<file path="src/rtl/axi_qos_addr_arbiter.sv">
// axi_qos_addr_arbiter: shares one AXI address channel (AR or AW) between
// four masters. Each master is policed by an outstanding-transaction cap and a
// token bucket counted in data beats. Eligible masters are served
// round-robin.
// Optional build macro QOS_M0_PRIO_EN: master 0, when eligible, wins every
// arbitration slot and does not move the round-robin pointer.
module axi_qos_addr_arbiter #(
    parameter int NUM_M         = 4,
    parameter int ADDR_W        = 32,
    parameter int MAX_OUT       = 16,
    parameter int CREDIT_MAX    = 512,
    parameter int REFILL_AMT    = 16,
    parameter int REFILL_PERIOD = 32
) (
    input  logic                     clk_100MHz,
    input  logic                     reset_rtl_0,
    input  logic [NUM_M-1:0]         req_valid,
    input  logic [NUM_M*ADDR_W-1:0]  req_addr,
    input  logic [NUM_M*8-1:0]       req_len,
    output logic [NUM_M-1:0]         req_ready,
    output logic                     m_valid,
    input  logic                     m_ready,
    output logic [ADDR_W-1:0]        m_addr,
    output logic [7:0]               m_len,
    output logic [1:0]               m_id,
    input  logic                     done_valid,
    input  logic [1:0]               done_id,
    output logic [NUM_M*16-1:0]      throttle_cnt,
    output logic                     err_underflow
);

    localparam int CREDIT_W = $clog2(CREDIT_MAX + 1);
    localparam int SUM_W    = CREDIT_W + 1;
    localparam int CMP_W    = (SUM_W > 9) ? SUM_W : 9;
    localparam int OUT_W    = $clog2(MAX_OUT + 1);
    localparam int REF_W    = (REFILL_PERIOD > 1) ? $clog2(REFILL_PERIOD) : 1;

    typedef enum logic {ARB, ISSUE} state_t;

    state_t              state_q;
    logic                m_valid_q;
    logic [ADDR_W-1:0]   m_addr_q;
    logic [7:0]          m_len_q;
    logic [1:0]          m_id_q;
    logic [1:0]          last_grant_q;
    logic [CREDIT_W-1:0] credit_q   [NUM_M];
    logic [CREDIT_W-1:0] credit_d   [NUM_M];
    logic [OUT_W-1:0]    out_cnt_q  [NUM_M];
    logic [OUT_W-1:0]    out_cnt_d  [NUM_M];
    logic [15:0]         throttle_q [NUM_M];
    logic [15:0]         throttle_d [NUM_M];
    logic [REF_W-1:0]    refill_cnt_q;
    logic                err_q;

    logic [8:0]          cost       [NUM_M];
    logic [NUM_M-1:0]    elig;
    logic [NUM_M-1:0]    grant_vec;
    logic [1:0]          winner;
    logic [ADDR_W-1:0]   win_addr;
    logic [7:0]          win_len;
    logic                refill_wrap;

    // Per-master beat cost and eligibility against outstanding cap and bucket level.
    always_comb begin
        for (int i = 0; i < NUM_M; i++) begin
            cost[i] = {1'b0, req_len[i*8 +: 8]} + 9'd1;
            elig[i] = req_valid[i]
                   && (out_cnt_q[i] < OUT_W'(MAX_OUT))
                   && (CMP_W'(credit_q[i]) >= CMP_W'(cost[i]));
        end
    end

    // Round-robin winner search starting just after the last granted master.
    always_comb begin
        logic       found;
        logic [1:0] idx;
        found  = 1'b0;
        idx    = 2'd0;
        winner = last_grant_q;
        for (int k = 1; k <= NUM_M; k++) begin
            idx = last_grant_q + 2'(k);
            if (!found && elig[idx]) begin
                winner = idx;
                found  = 1'b1;
            end
        end
`ifdef QOS_M0_PRIO_EN
        if (elig[0]) begin
            winner = 2'd0;
        end
`endif
    end

    // Grant vector and mux of the winning master's address and length.
    always_comb begin
        grant_vec = '0;
        win_addr  = '0;
        win_len   = '0;
        if (state_q == ARB && |elig) begin
            grant_vec = NUM_M'(1) << winner;
        end
        for (int i = 0; i < NUM_M; i++) begin
            if (winner == 2'(i)) begin
                win_addr = req_addr[i*ADDR_W +: ADDR_W];
                win_len  = req_len[i*8 +: 8];
            end
        end
    end

    assign req_ready   = grant_vec & {NUM_M{reset_rtl_0}};
    assign refill_wrap = (refill_cnt_q == REF_W'(REFILL_PERIOD - 1));

    // Next-state bucket level, outstanding count and throttle counter per master.
    always_comb begin
        for (int i = 0; i < NUM_M; i++) begin
            logic [SUM_W-1:0] sum;
            logic             dec;
            sum = SUM_W'(credit_q[i])
                + (refill_wrap  ? SUM_W'(REFILL_AMT) : SUM_W'(0))
                - (grant_vec[i] ? SUM_W'(cost[i])    : SUM_W'(0));
            credit_d[i] = (sum > SUM_W'(CREDIT_MAX)) ? CREDIT_W'(CREDIT_MAX)
                                                      : sum[CREDIT_W-1:0];

            dec = done_valid && (done_id == 2'(i)) && (out_cnt_q[i] != '0);
            out_cnt_d[i] = out_cnt_q[i];
            if (grant_vec[i] && !dec) begin
                out_cnt_d[i] = out_cnt_q[i] + OUT_W'(1);
            end else if (dec && !grant_vec[i]) begin
                out_cnt_d[i] = out_cnt_q[i] - OUT_W'(1);
            end

            throttle_d[i] = throttle_q[i];
            if (state_q == ARB && req_valid[i] && !elig[i] && throttle_q[i] != 16'hFFFF) begin
                throttle_d[i] = throttle_q[i] + 16'd1;
            end
        end
    end

    // Policing state: buckets, outstanding counts, throttle counters, refill timer, underflow flag.
    always_ff @(posedge clk_100MHz or negedge reset_rtl_0) begin
        if (!reset_rtl_0) begin
            for (int i = 0; i < NUM_M; i++) begin
                credit_q[i]   <= CREDIT_W'(CREDIT_MAX);
                out_cnt_q[i]  <= '0;
                throttle_q[i] <= '0;
            end
            refill_cnt_q <= '0;
            err_q        <= 1'b0;
        end else begin
            for (int i = 0; i < NUM_M; i++) begin
                credit_q[i]   <= credit_d[i];
                out_cnt_q[i]  <= out_cnt_d[i];
                throttle_q[i] <= throttle_d[i];
            end
            refill_cnt_q <= refill_wrap ? '0 : refill_cnt_q + REF_W'(1);
            if (done_valid && out_cnt_q[done_id] == '0) begin
                err_q <= 1'b1;
            end
        end
    end

    // Arbitration FSM with registered downstream address outputs.
    always_ff @(posedge clk_100MHz or negedge reset_rtl_0) begin
        if (!reset_rtl_0) begin
            state_q      <= ARB;
            m_valid_q    <= 1'b0;
            m_addr_q     <= '0;
            m_len_q      <= '0;
            m_id_q       <= '0;
            last_grant_q <= 2'(NUM_M - 1);
        end else begin
            case (state_q)
                ARB: begin
                    if (|elig) begin
                        m_valid_q <= 1'b1;
                        m_addr_q  <= win_addr;
                        m_len_q   <= win_len;
                        m_id_q    <= winner;
`ifdef QOS_M0_PRIO_EN
                        if (winner != 2'd0) begin
                            last_grant_q <= winner;
                        end
`else
                        last_grant_q <= winner;
`endif
                        state_q   <= ISSUE;
                    end
                end
                ISSUE: begin
                    if (m_ready) begin
                        m_valid_q <= 1'b0;
                        state_q   <= ARB;
                    end
                end
                default: state_q <= ARB;
            endcase
        end
    end

    assign m_valid       = m_valid_q;
    assign m_addr        = m_addr_q;
    assign m_len         = m_len_q;
    assign m_id          = m_id_q;
    assign err_underflow = err_q;

    for (genvar g = 0; g < NUM_M; g++) begin : g_thr
        assign throttle_cnt[g*16 +: 16] = throttle_q[g];
    end

endmodule

</file>
<file path="config.mk">
export PLATFORM = ihp-sg13g2
export DESIGN_NAME = axi_qos_addr_arbiter
export DESIGN_NICKNAME = d
export VERILOG_FILES = /design/src/rtl/axi_qos_addr_arbiter.sv
export SDC_FILE = /design/constraint.sdc
export NUM_CORES = 1
export LEC_CHECK = 0
export BUFFER_PORTS_ARGS = -buffer_cell sg13g2_buf_2
export CAP_MARGIN = 15
export CORE_MARGIN = 20
export CORE_UTILIZATION = 35
export CTS_CLUSTER_SIZE = 5
export DETAILED_ROUTE_END_ITERATION = 10
export GPL_TIMING_DRIVEN = 1
export SETUP_SLACK_MARGIN = 0.4
export SYNTH_ARGS = -nofsm -noshare
export SYNTH_HDL_FRONTEND = slang
export SYNTH_SLANG_ARGS = --single-unit
</file>
<file path="constraint.sdc">
create_clock -name clk_100MHz -period 5.8 [get_ports clk_100MHz]
set_input_delay 1.16 -clock clk_100MHz [delete_from_list [all_inputs] [get_ports clk_100MHz]]
set_output_delay 1.16 -clock clk_100MHz [all_outputs]
set_load 0.05 [all_outputs]
</file>
==> flow_summary_export.csv, run 1 <==
group,metric,value,unit
floorplan,dieArea,101000,um^2
synthesis,synth-compound-area-share,15.9,%
run_status,status,"complete, but fails checks",
global_routing,use_metal3,12.8,%
cells_and_area,utilization,40.4,%
floorplan,die_w,318,um
floorplan,core,75600,um^2
synthesis,muxShareOfSynthArea,7.02,%
place,dp.cells,2096,
clocking,cts_htree_levels,5,
critical_path,required,4.64,ns
global_routing,grt_pass1_vias,14200,
pwr,power_density,264,nW/um^2
timing,drv_fanout,1,
synthesis,synth.cell_area,27100,um^2
critical_path,rr_worst_depth,20,
timing,fmax,196,MHz
route,vias,14600,
global_routing,grt_start_max_net_pins,17,
critical_path,crit_arrival,3.93,ns
place,dpl.hpwl,53500,um
synthesis,yosysWarnings,1,
timing,relSlewSlack,70.3,%
place,dpl_cell_area,28200,um^2
worst_hold_path,min_path_type,"reg2reg",
cells_and_area,drive_gt1_share,16.7,%
clocking,ctsRootBufferMaster,"buf_16",
timing,hold_viol_final,0,
place,globalplace.congestion,0.555,
cells_and_area,stdcell_count,2161,
critical_path,reg2reg_slack,1.77,ns
critical_path,cp-start-kind,"input port",
cells_and_area,synthToLayoutAreaGrowth,12.7,%
timing,worst_slack,0.709,ns
critical_path,r2r-end,"credit_q[20]$_DFF_PN0_",
critical_path,r2r_start,"credit_q[31]$_DFF_PN0_",
place,pre_cts_slack,0.589,ns
route,drtIter0Drc,986,
place,io_buffers,281,
global_routing,busiest_layer,"Metal2",
global_routing,grt_pass1_wl,99500,um
timing,slew_viol_final,0,
clocking,cts.reportedPaths.clkPinSlew,0.02,ns
clocking,ctsHoldBuffers,0,
critical_path,critPathBufInv,3,
synthesis,yosys.area_share.simple,24.9,%
clocking,clockBufferDepth,3,
clocking,cts_sinks,176,
synthesis,yosysTopAreaCellShare,31.8,%
global_routing,grtUsagemetal2,20.9,%
timing,rsz0062_at_grt,"no",
critical_path,critPathMaxFanout,8,
route,route.detailed.wl_per_inst,30.5,um
run,drv_cap,0,
run_status,violations,"max-fanout violations",
floorplan,taps,0,
timing,tns,0,ns
global_routing,track_usage,8.25,%
route,drtPass1Iterations,5,
critical_path,critPathSlowestCell,"nor4_1",
synthesis,syn_nets,2086,
timing,skew,0.0113,ns
floorplan,start_util,35.8,%
pwr,ir_drop,4190,uV
clocking,cts_buffers,49,
clocking,postCtsSetupBuffers,0,
worst_hold_path,min_from,"refill_cnt_q[3]$_DFF_PN0_",
synthesis,synth_seq_cells,176,
timing,finalCriticalPeriod,5.09,ns
synthesis,synth.top_cells.by_area,"dfrbpq_1, xnor2_1, o21ai_1",
floorplan,boundaryPins,282,
critical_path,max_stage_delay,0.58,ns
route,wl,66000,um
floorplan,die_h,318,um
timing,worstMarginPinSlew,0.745,ns
synthesis,synth_comb_area_leader,"simple AND/OR/NAND/NOR gates",
global_routing,grt.overflow.total,0,
synthesis,synth_largest_area_cell,"dfrbpq_1",
route,drc,0,
cells_and_area,design_area,30600,um^2
worst_hold_path,holdPathEnd,"refill_cnt_q[3]$_DFF_PN0_",
cells_and_area,num-nets-final,2317,
global_routing,use_metal4,0.167,%
cells_and_area,antenna_cells,0,
critical_path,cp-end-kind,"output pin",
synthesis,synth.distinct_cells,40,
route,viasPerCell,6.73,
clocking,cts_resized,0,
critical_path,cp.depth,13,
clocking,clk_latency,0.30,ns
critical_path,criticalPathCategory,"in2out",
route,postRouteAntennaNets,0,
worst_hold_path,hold_depth,1,
synthesis,yosysSeqAreaShare,31.8,%
global_routing,antenna_found_initial,0,
pwr,p_leak,3000,nW
clocking,cts_tree,"done",
critical_path,cpLargestDelayFamily,"simple AND/OR/NAND/NOR gates",
synthesis,synth-xor-area-share,9.59,%
synthesis,syn_inst,1916,
floorplan,rows,72,
timing,setup_viol,0,
synthesis,synth.avg_cell_area,14.1,um^2
critical_path,cp_cell_sequence,"buf_2 > and4_1 > xnor2_1 > a21oi_2 > a221oi_1 > a21o_1 > nand2_1 > nor4_1 > nor2_1 > buf_1 > nand2_1 > nor2_1 > buf_2",
timing,min_period_over_period,87.8,%
flip-flops by register name, summed over array words and instances, names as in the netlist, 2 cells and up:
name	flops
out_cnt_q	20
m_len	8
m_addr	32
m_id	2
refill_cnt_q	5
credit_q	40
last_grant_q	2
throttle_cnt	64
metal layers:
metal,vias up,wire length [um]
Metal1,7246,-
Metal2,6831,34900
Metal3,460,28500
Metal4,13,2570
Metal5,-,41
synthesized netlist by cell type (all sizes together):
master	n
nand2b	40
a21oi	151
nor2	142
and2	27
o21ai	153
mux2	44
mux4	29
a22oi	18
nand3	90
nor3	78
or3	17
nand3b	14
nand2	161
inv	83
nor4	34
and4	18
or4	9
xor2	36
a221oi	55
nand4	44
or2	26
dfrbpq	176
xnor2	143
and3	13
a21o	41
buf	245
nor2b	29
cell families (layout without fill, tap and decap cells):
kind of cell           Yosys count  after routing
multiplexers                    73             73
AND/OR/NAND/NOR                742            742
buffers and inverters          328            573
flip-flops                     176            176
AO/OA/AOI/OAI                  418            418
XOR/XNOR                       179            179
report_power, final:
group	switching (mW)	total [mW]	internal, mW
Combinational	2.20	3.81	1.61
Clock	0.492	1.73	1.23
Sequential	0.263	2.53	2.27
Total	2.96	8.07	5.11
metrics by stage:
| stage | hold WS (ns) | power (mW) |
|---|---|---|
| finish | 0.276 | 8.07 |
| CTS | 0.278 | 8.06 |
| floorplan | 0.259 | 5.58 |
| global placement | 0.271 | 6.26 |
| global route | 0.289 | 8.51 |
| detailed placement | 0.272 | 6.32 |
placed cells by master (no fill, tap or decap):
cell type,n
nor2b_1,29
nor2_2,4
a21oi_1,146
mux4_1,29
or2_1,26
and3_1,13
inv_2,4
a22oi_1,18
or3_1,16
a221oi_1,55
dfrbpq_1,176
or3_2,1
xor2_1,36
buf_1,144
buf_16,49
and2_1,27
nand3b_1,14
a21o_2,2
or4_1,9
a21o_1,39
nor2_1,138
buf_2,281
nand2b_1,39
nand2_2,5
nand2_1,156
nor3_2,2
and4_1,18
a21oi_2,5
nand2b_2,1
nor4_2,7
o21ai_1,153
nor4_1,27
xnor2_1,143
nor3_1,76
nand3_1,90
mux2_1,44
inv_1,95
nand4_1,44
final cells by class:
type / instances / area, um^2
Multi-Input combinational cell: 1412 / 15600
Sequential cell: 176 / 8620
Clock buffer: 49 / 2220
Fill cell: 4705 / 45100
Timing Repair Buffer: 425 / 3590
Clock inverter: 16 / 87.1
Inverter: 83 / 459
worst max path at each step:
| stage | startpoint | to | slack (ns) |
|---|---|---|---|
| after floorplan | req_len[1] | req_ready[3] | 1.39 |
| after global placement | req_len[11] | credit_q[21]$_DFF_PN0_ | 0.78 |
| after detailed placement | req_len[11] | credit_q[12]$_DFF_PN0_ | 0.59 |
| after CTS | req_len[11] | req_ready[3] | 0.74 |
| after global routing | req_len[11] | req_ready[3] | 0.49 |
| final | req_len[27] | req_ready[3] | 0.71 |
No activity file was read; power rests on OpenSTA's default activity.
==> run 2, diff against run 1 <==
--- a/config.mk
+++ b/config.mk
@@ -6,7 +6,7 @@
 export NUM_CORES = 1
 export LEC_CHECK = 0
 export BUFFER_PORTS_ARGS = -buffer_cell sg13g2_buf_2
-export CAP_MARGIN = 15
+export CORE_ASPECT_RATIO = 0.7
 export CORE_MARGIN = 20
 export CORE_UTILIZATION = 35
 export CTS_CLUSTER_SIZE = 5
==> flow_summary_export.csv, run 2 (synthesized netlist as in run 1, its figures left out) <==
group,metric,value,unit
run_status,status,"complete, but fails checks",
run_status,violations,"max-fanout violations",
pwr,p_clk_share,21.2,%
pwr,p_int,5.10,mW
cells_and_area,final_cell_mix,"buf_2, dfrbpq_1, nand2_1",
critical_path,cp-start-kind,"input port",
pwr,p_sw,3.01,mW
timing,rsz0062_at_grt,"no",
pwr,combinationalPowerShare,47.6,%
timing,worstMarginPinSlew,0.500,ns
global_routing,grt_pass1_wl,104000,um
clocking,cts_buffers,49,
clocking,clk_latency,0.30,ns
route,route.detailed.wl_per_inst,32.3,um
timing,hold_viol_final,0,
cells_and_area,largest_reg_flops,64,
timing,slew_viol_final,0,
cells_and_area,antenna_cells,0,
timing,tns,0,ns
clocking,cts_htree_levels,5,
cells_and_area,design_area,30600,um^2
pwr,power_frac_seq,31.1,%
route,drtPass1Iterations,4,
cells_and_area,drive_gt1_share,16.7,%
global_routing,grt_pass1_vias,14600,
route,drtIter0Drc,778,
place,io_buffers,281,
clocking,clockBufferDepth,3,
worst_hold_path,min_path_type,"reg2reg",
timing,setup_viol,0,
route,viasPerCell,6.72,
floorplan,dieArea,102000,um^2
place,dpl.hpwl,57600,um
floorplan,start_util,36.0,%
timing,drv_fanout,1,
timing,min_period_over_period,89.8,%
floorplan,boundaryPins,282,
floorplan,core,75300,um^2
clocking,ctsHoldBuffers,0,
pwr,switching_share,37.1,%
place,dpl_cell_area,28200,um^2
timing,relSlewSlack,80.1,%
cells_and_area,synthToLayoutAreaGrowth,12.7,%
cells_and_area,num-nets-final,2318,
route,vias,14500,
critical_path,required,4.64,ns
timing,fmax,192,MHz
clocking,cts_tree,"done",
timing,finalCriticalPeriod,5.21,ns
floorplan,taps,0,
route,wl,69900,um
route,postRouteAntennaNets,0,
pwr,power_density,266,nW/um^2
critical_path,criticalPathCategory,"in2out",
global_routing,antenna_found_initial,0,
clocking,cts_sinks,176,
route,drc,0,
timing,timing.hold.ws,0.281,ns
timing,skew,0.00685,ns
timing,worst_slack,0.592,ns
floorplan,die_h,273,um
cells_and_area,layout_commonest_cell,"buf_2",
global_routing,track_usage,8.72,%
global_routing,grt.overflow.total,0,
clocking,cts.reportedPaths.clkPinSlew,0.02,ns
run,drv_cap,0,
pwr,ir_drop,6670,uV
clocking,ctsRootBufferMaster,"buf_16",
place,globalplace.congestion,0.526,
critical_path,critPathMaxFanout,8,
pwr,p_leak,2980,nW
global_routing,grt_start_max_net_pins,17,
critical_path,crit_arrival,4.05,ns
critical_path,cp-end-kind,"output pin",
place,pre_cts_slack,0.648,ns
floorplan,rows,60,
floorplan,die_w,373,um
## run 2: worst paths after layout
path | from | end | slack (ns) | cells after the start
hold reg to reg | m_addr[4]$_DFFE_PN0P_ | m_addr[4]$_DFFE_PN0P_ | 0.28 | 2
min in group asynchronous | reset_rtl_0 | throttle_cnt[6]$_DFFE_PN0P_ | 1.10 | 1
setup / recovery | req_len[10] | req_ready[2] | 0.59 | 14
hold / removal | m_addr[4]$_DFFE_PN0P_ | m_addr[4]$_DFFE_PN0P_ | 0.28 | 2
max in group asynchronous | reset_rtl_0 | m_addr[0]$_DFFE_PN0P_ | 2.78 | 10
setup reg to reg | credit_q[32]$_DFF_PN0_ | credit_q[1]$_DFF_PN0_ | 1.89 | 20
## run 2: timing repair
| action | CTS | global route |
|---|---|---|
| resized for setup | 0 | 1 |
| setup buffers | 0 | 0 |
| setup endpoints to repair | 0 | 1 |
## run 2: cell type report
cell class                      instances  area, um^2
Clock buffer                           49        2220
Clock inverter                         16        87.1
Fill cell                            4692       44800
Inverter                               83         459
Multi-Input combinational cell       1412       15600
Sequential cell                       176        8620
Timing Repair Buffer                  426        3600
## run 2: routing by layer
layer,track usage [%],up-vias,wire (um)
Metal1,-,7252,-
Metal2,21.1,6810,36100
Metal3,14.4,457,31200
Metal4,0.0883,6,2530
Metal5,0,-,61
## run 2: power groups by stage
stage               registers [mW]  clock network [mW]  logic, mW
finish                        2.53                1.72       3.87
global route                  2.57                1.80       4.17
CTS                           2.53                1.75       3.83
detailed placement            2.54                   0       3.81
global placement              2.53                   0       3.76
floorplan                     2.72                   0       2.86
## run 2: metrics by stage
step / util (%) / std cells / total power [mW]
final: 40.6 / 2162 / 8.12
after global placement: 37.5 / 2097 / 6.30
after detailed placement: 37.5 / 2097 / 6.35
after global routing: 40.6 / 2162 / 8.54
after floorplan: - / 1916 / 5.58
after CTS: 40.6 / 2162 / 8.11
## run 2: critical path, stage by stage
cell and delay [ns]:
buf_2 0.06, buf_1 0.16, nand4_1 0.36, nor2_2 0.28, a21o_1 0.13, o21ai_1 0.07, a221oi_1 0.23, a21o_1 0.25
nor4_1 0.09, buf_1 0.18, nor2_1 0.25, nand3_1 0.35, nor2_1 0.25, buf_2 0.21
==> run 3, diff against run 2 <==
--- a/config.mk
+++ b/config.mk
@@ -7,11 +7,11 @@
 export LEC_CHECK = 0
 export BUFFER_PORTS_ARGS = -buffer_cell sg13g2_buf_2
 export CORE_ASPECT_RATIO = 0.7
-export CORE_MARGIN = 20
-export CORE_UTILIZATION = 35
+export CORE_UTILIZATION = 50
 export CTS_CLUSTER_SIZE = 5
 export DETAILED_ROUTE_END_ITERATION = 10
 export GPL_TIMING_DRIVEN = 1
+export PLACE_DENSITY = 0.72
 export SETUP_SLACK_MARGIN = 0.4
 export SYNTH_ARGS = -nofsm -noshare
 export SYNTH_HDL_FRONTEND = slang
==> flow_summary_export.csv, run 3 (synthesized netlist as in run 1, its figures left out) <==
group,metric,value,unit
route,wl,66800,um
critical_path,cp-end-kind,"output pin",
route,route.detailed.wl_per_inst,31.0,um
floorplan,rows,51,
global_routing,grt_pass1_vias,14500,
pwr,p_sw,3.04,mW
clocking,clockBufferDepth,3,
timing,setup_viol,0,
cells_and_area,synthToLayoutAreaGrowth,12.6,%
place,io_buffers,281,
floorplan,die_h,230,um
clocking,ctsHoldBuffers,0,
run,drv_cap,0,
pwr,switching_share,37.3,%
critical_path,cp-start-kind,"input port",
timing,timing.hold.ws,0.282,ns
place,dpl.hpwl,54200,um
global_routing,grt_pass1_wl,101000,um
clocking,cts_resized,0,
clocking,cts_sinks,176,
timing,min_period_over_period,87.9,%
timing,tns,0,ns
route,dr_wl_metal4,2290,um
floorplan,taps,0,
cells_and_area,num-nets-final,2314,
critical_path,rr_worst_depth,20,
cells_and_area,largest_reg_flops,64,
timing,skew,0.0113,ns
place,dpl_cell_area,28200,um^2
critical_path,cp_cell_sequence,"buf_2 > buf_1 > nand4_1 > nor2_2 > nand2_2 > o21ai_1 > a21oi_1 > a21o_1 > a21oi_1 > and4_1 > nand3_1 > nor2_1 > buf_2",
timing,fmax,196,MHz
pwr,p_leak,1620,nW
route,top_signal_layer_used,"Metal5",
critical_path,reg2reg_slack,1.70,ns
timing,slew_viol_final,0,
pwr,p_clk_share,21.2,%
route,vias,14700,
route,postRouteAntennaNets,0,
timing,relSlewSlack,79.1,%
critical_path,crit_arrival,3.94,ns
timing,rsz0062_at_grt,"no",
clocking,postCtsSetupBuffers,0,
route,wirelength_metal2,33400,um
floorplan,dieArea,72000,um^2
cells_and_area,final_cell_mix,"buf_2, dfrbpq_1, nand2_1",
pwr,power_density,267,nW/um^2
route,drtPass1Iterations,5,
global_routing,grt_start_max_net_pins,17,
global_routing,antenna_found_initial,0,
critical_path,max_stage_delay,0.41,ns
run_status,violations,"max-fanout violations",
clocking,cts_tree,"done",
route,drc,0,
run_status,status,"complete, but fails checks",
pwr,ir_drop,4960,uV
timing,finalCriticalPeriod,5.10,ns
clocking,cts.reportedPaths.clkPinSlew,0.02,ns
timing,worstMarginPinSlew,0.524,ns
timing,drv_fanout,1,
critical_path,criticalPathCategory,"in2out",
cells_and_area,design_area,30500,um^2
critical_path,required,4.64,ns
global_routing,track_usage,11.9,%
critical_path,critPathSlowestCell,"and4_1",
global_routing,grt.overflow.total,0,
pwr,p_int,5.11,mW
clocking,cts_buffers,49,
cells_and_area,drive_gt1_share,16.7,%
route,drtIter0Drc,989,
route,metal3_length,31100,um
floorplan,boundaryPins,282,
route,viasPerCell,6.80,
clocking,cts_htree_levels,5,
floorplan,core,53600,um^2
cells_and_area,antenna_cells,0,
floorplan,start_util,50.6,%
timing,hold_viol_final,0,
pwr,combinationalPowerShare,47.7,%
clocking,ctsRootBufferMaster,"buf_16",
cells_and_area,layout_commonest_cell,"buf_2",
clocking,clk_latency,0.29,ns
floorplan,die_w,313,um
place,globalplace.congestion,0.529,
worst_hold_path,hold_depth,2,
pwr,power_frac_seq,31.1,%
worst_hold_path,min_path_type,"reg2reg",
critical_path,critPathMaxFanout,8,
-- run 3: final timing paths --
| check | startpoint | end |
|---|---|---|
| setup / recovery | req_len[10] | req_ready[2] |
| hold / removal | m_addr[19]$_DFFE_PN0P_ | m_addr[19]$_DFFE_PN0P_ |
| setup reg to reg | credit_q[31]$_DFF_PN0_ | credit_q[10]$_DFF_PN0_ |
| hold reg to reg | m_addr[19]$_DFFE_PN0P_ | m_addr[19]$_DFFE_PN0P_ |
| max in group asynchronous | reset_rtl_0 | m_addr[7]$_DFFE_PN0P_ |
| min in group asynchronous | reset_rtl_0 | throttle_cnt[29]$_DFFE_PN0P_ |
-- run 3: stage by stage --
| step | total power, mW | cells | worst slack, ns | utilization, % |
|---|---|---|---|---|
| finish | 8.15 | 2158 | 0.699 | 57.0 |
| global route | 8.55 | 2158 | 0.458 | 57.0 |
| CTS | 8.10 | 2158 | 0.797 | 57.0 |
| detailed placement | 6.34 | 2093 | 0.590 | 52.7 |
| global placement | 6.26 | 2093 | 0.779 | 52.7 |
| floorplan | 5.58 | 1916 | 1.39 | - |
-- run 3: final cells by class --
cell class                      count  area [um^2]
Clock inverter                     16         87.1
Fill cell                        2964        23000
Timing Repair Buffer              422         3570
Clock buffer                       49         2220
Sequential cell                   176         8620
Multi-Input combinational cell   1412        15600
Inverter                           83          459
-- run 3: power by group through the flow --
stage          Sequential (mW)  Combinational, mW  Clock (mW)
2_1_floorplan             2.72               2.86           0
3_3_place_gp              2.53               3.74           0
3_5_place_dp              2.54               3.80           0
4_1_cts                   2.53               3.83        1.74
5_1_grt                   2.57               4.18        1.80
6_report                  2.53               3.89        1.73
-- run 3: worst max-delay path, delay by kind of cell --
family,cells,cell delay [ns]
AO/OA/AOI/OAI,4,0.58
buffers and inverters,3,0.43
AND/OR/NAND/NOR,6,1.79
-- run 3: per-layer routing --
metal / vias to the layer above / global-route usage, %
Metal1: 7245 / -
Metal2: 6967 / 28.1
Metal3: 457 / 20.0
Metal4: 8 / 0.193
Metal5: - / 0
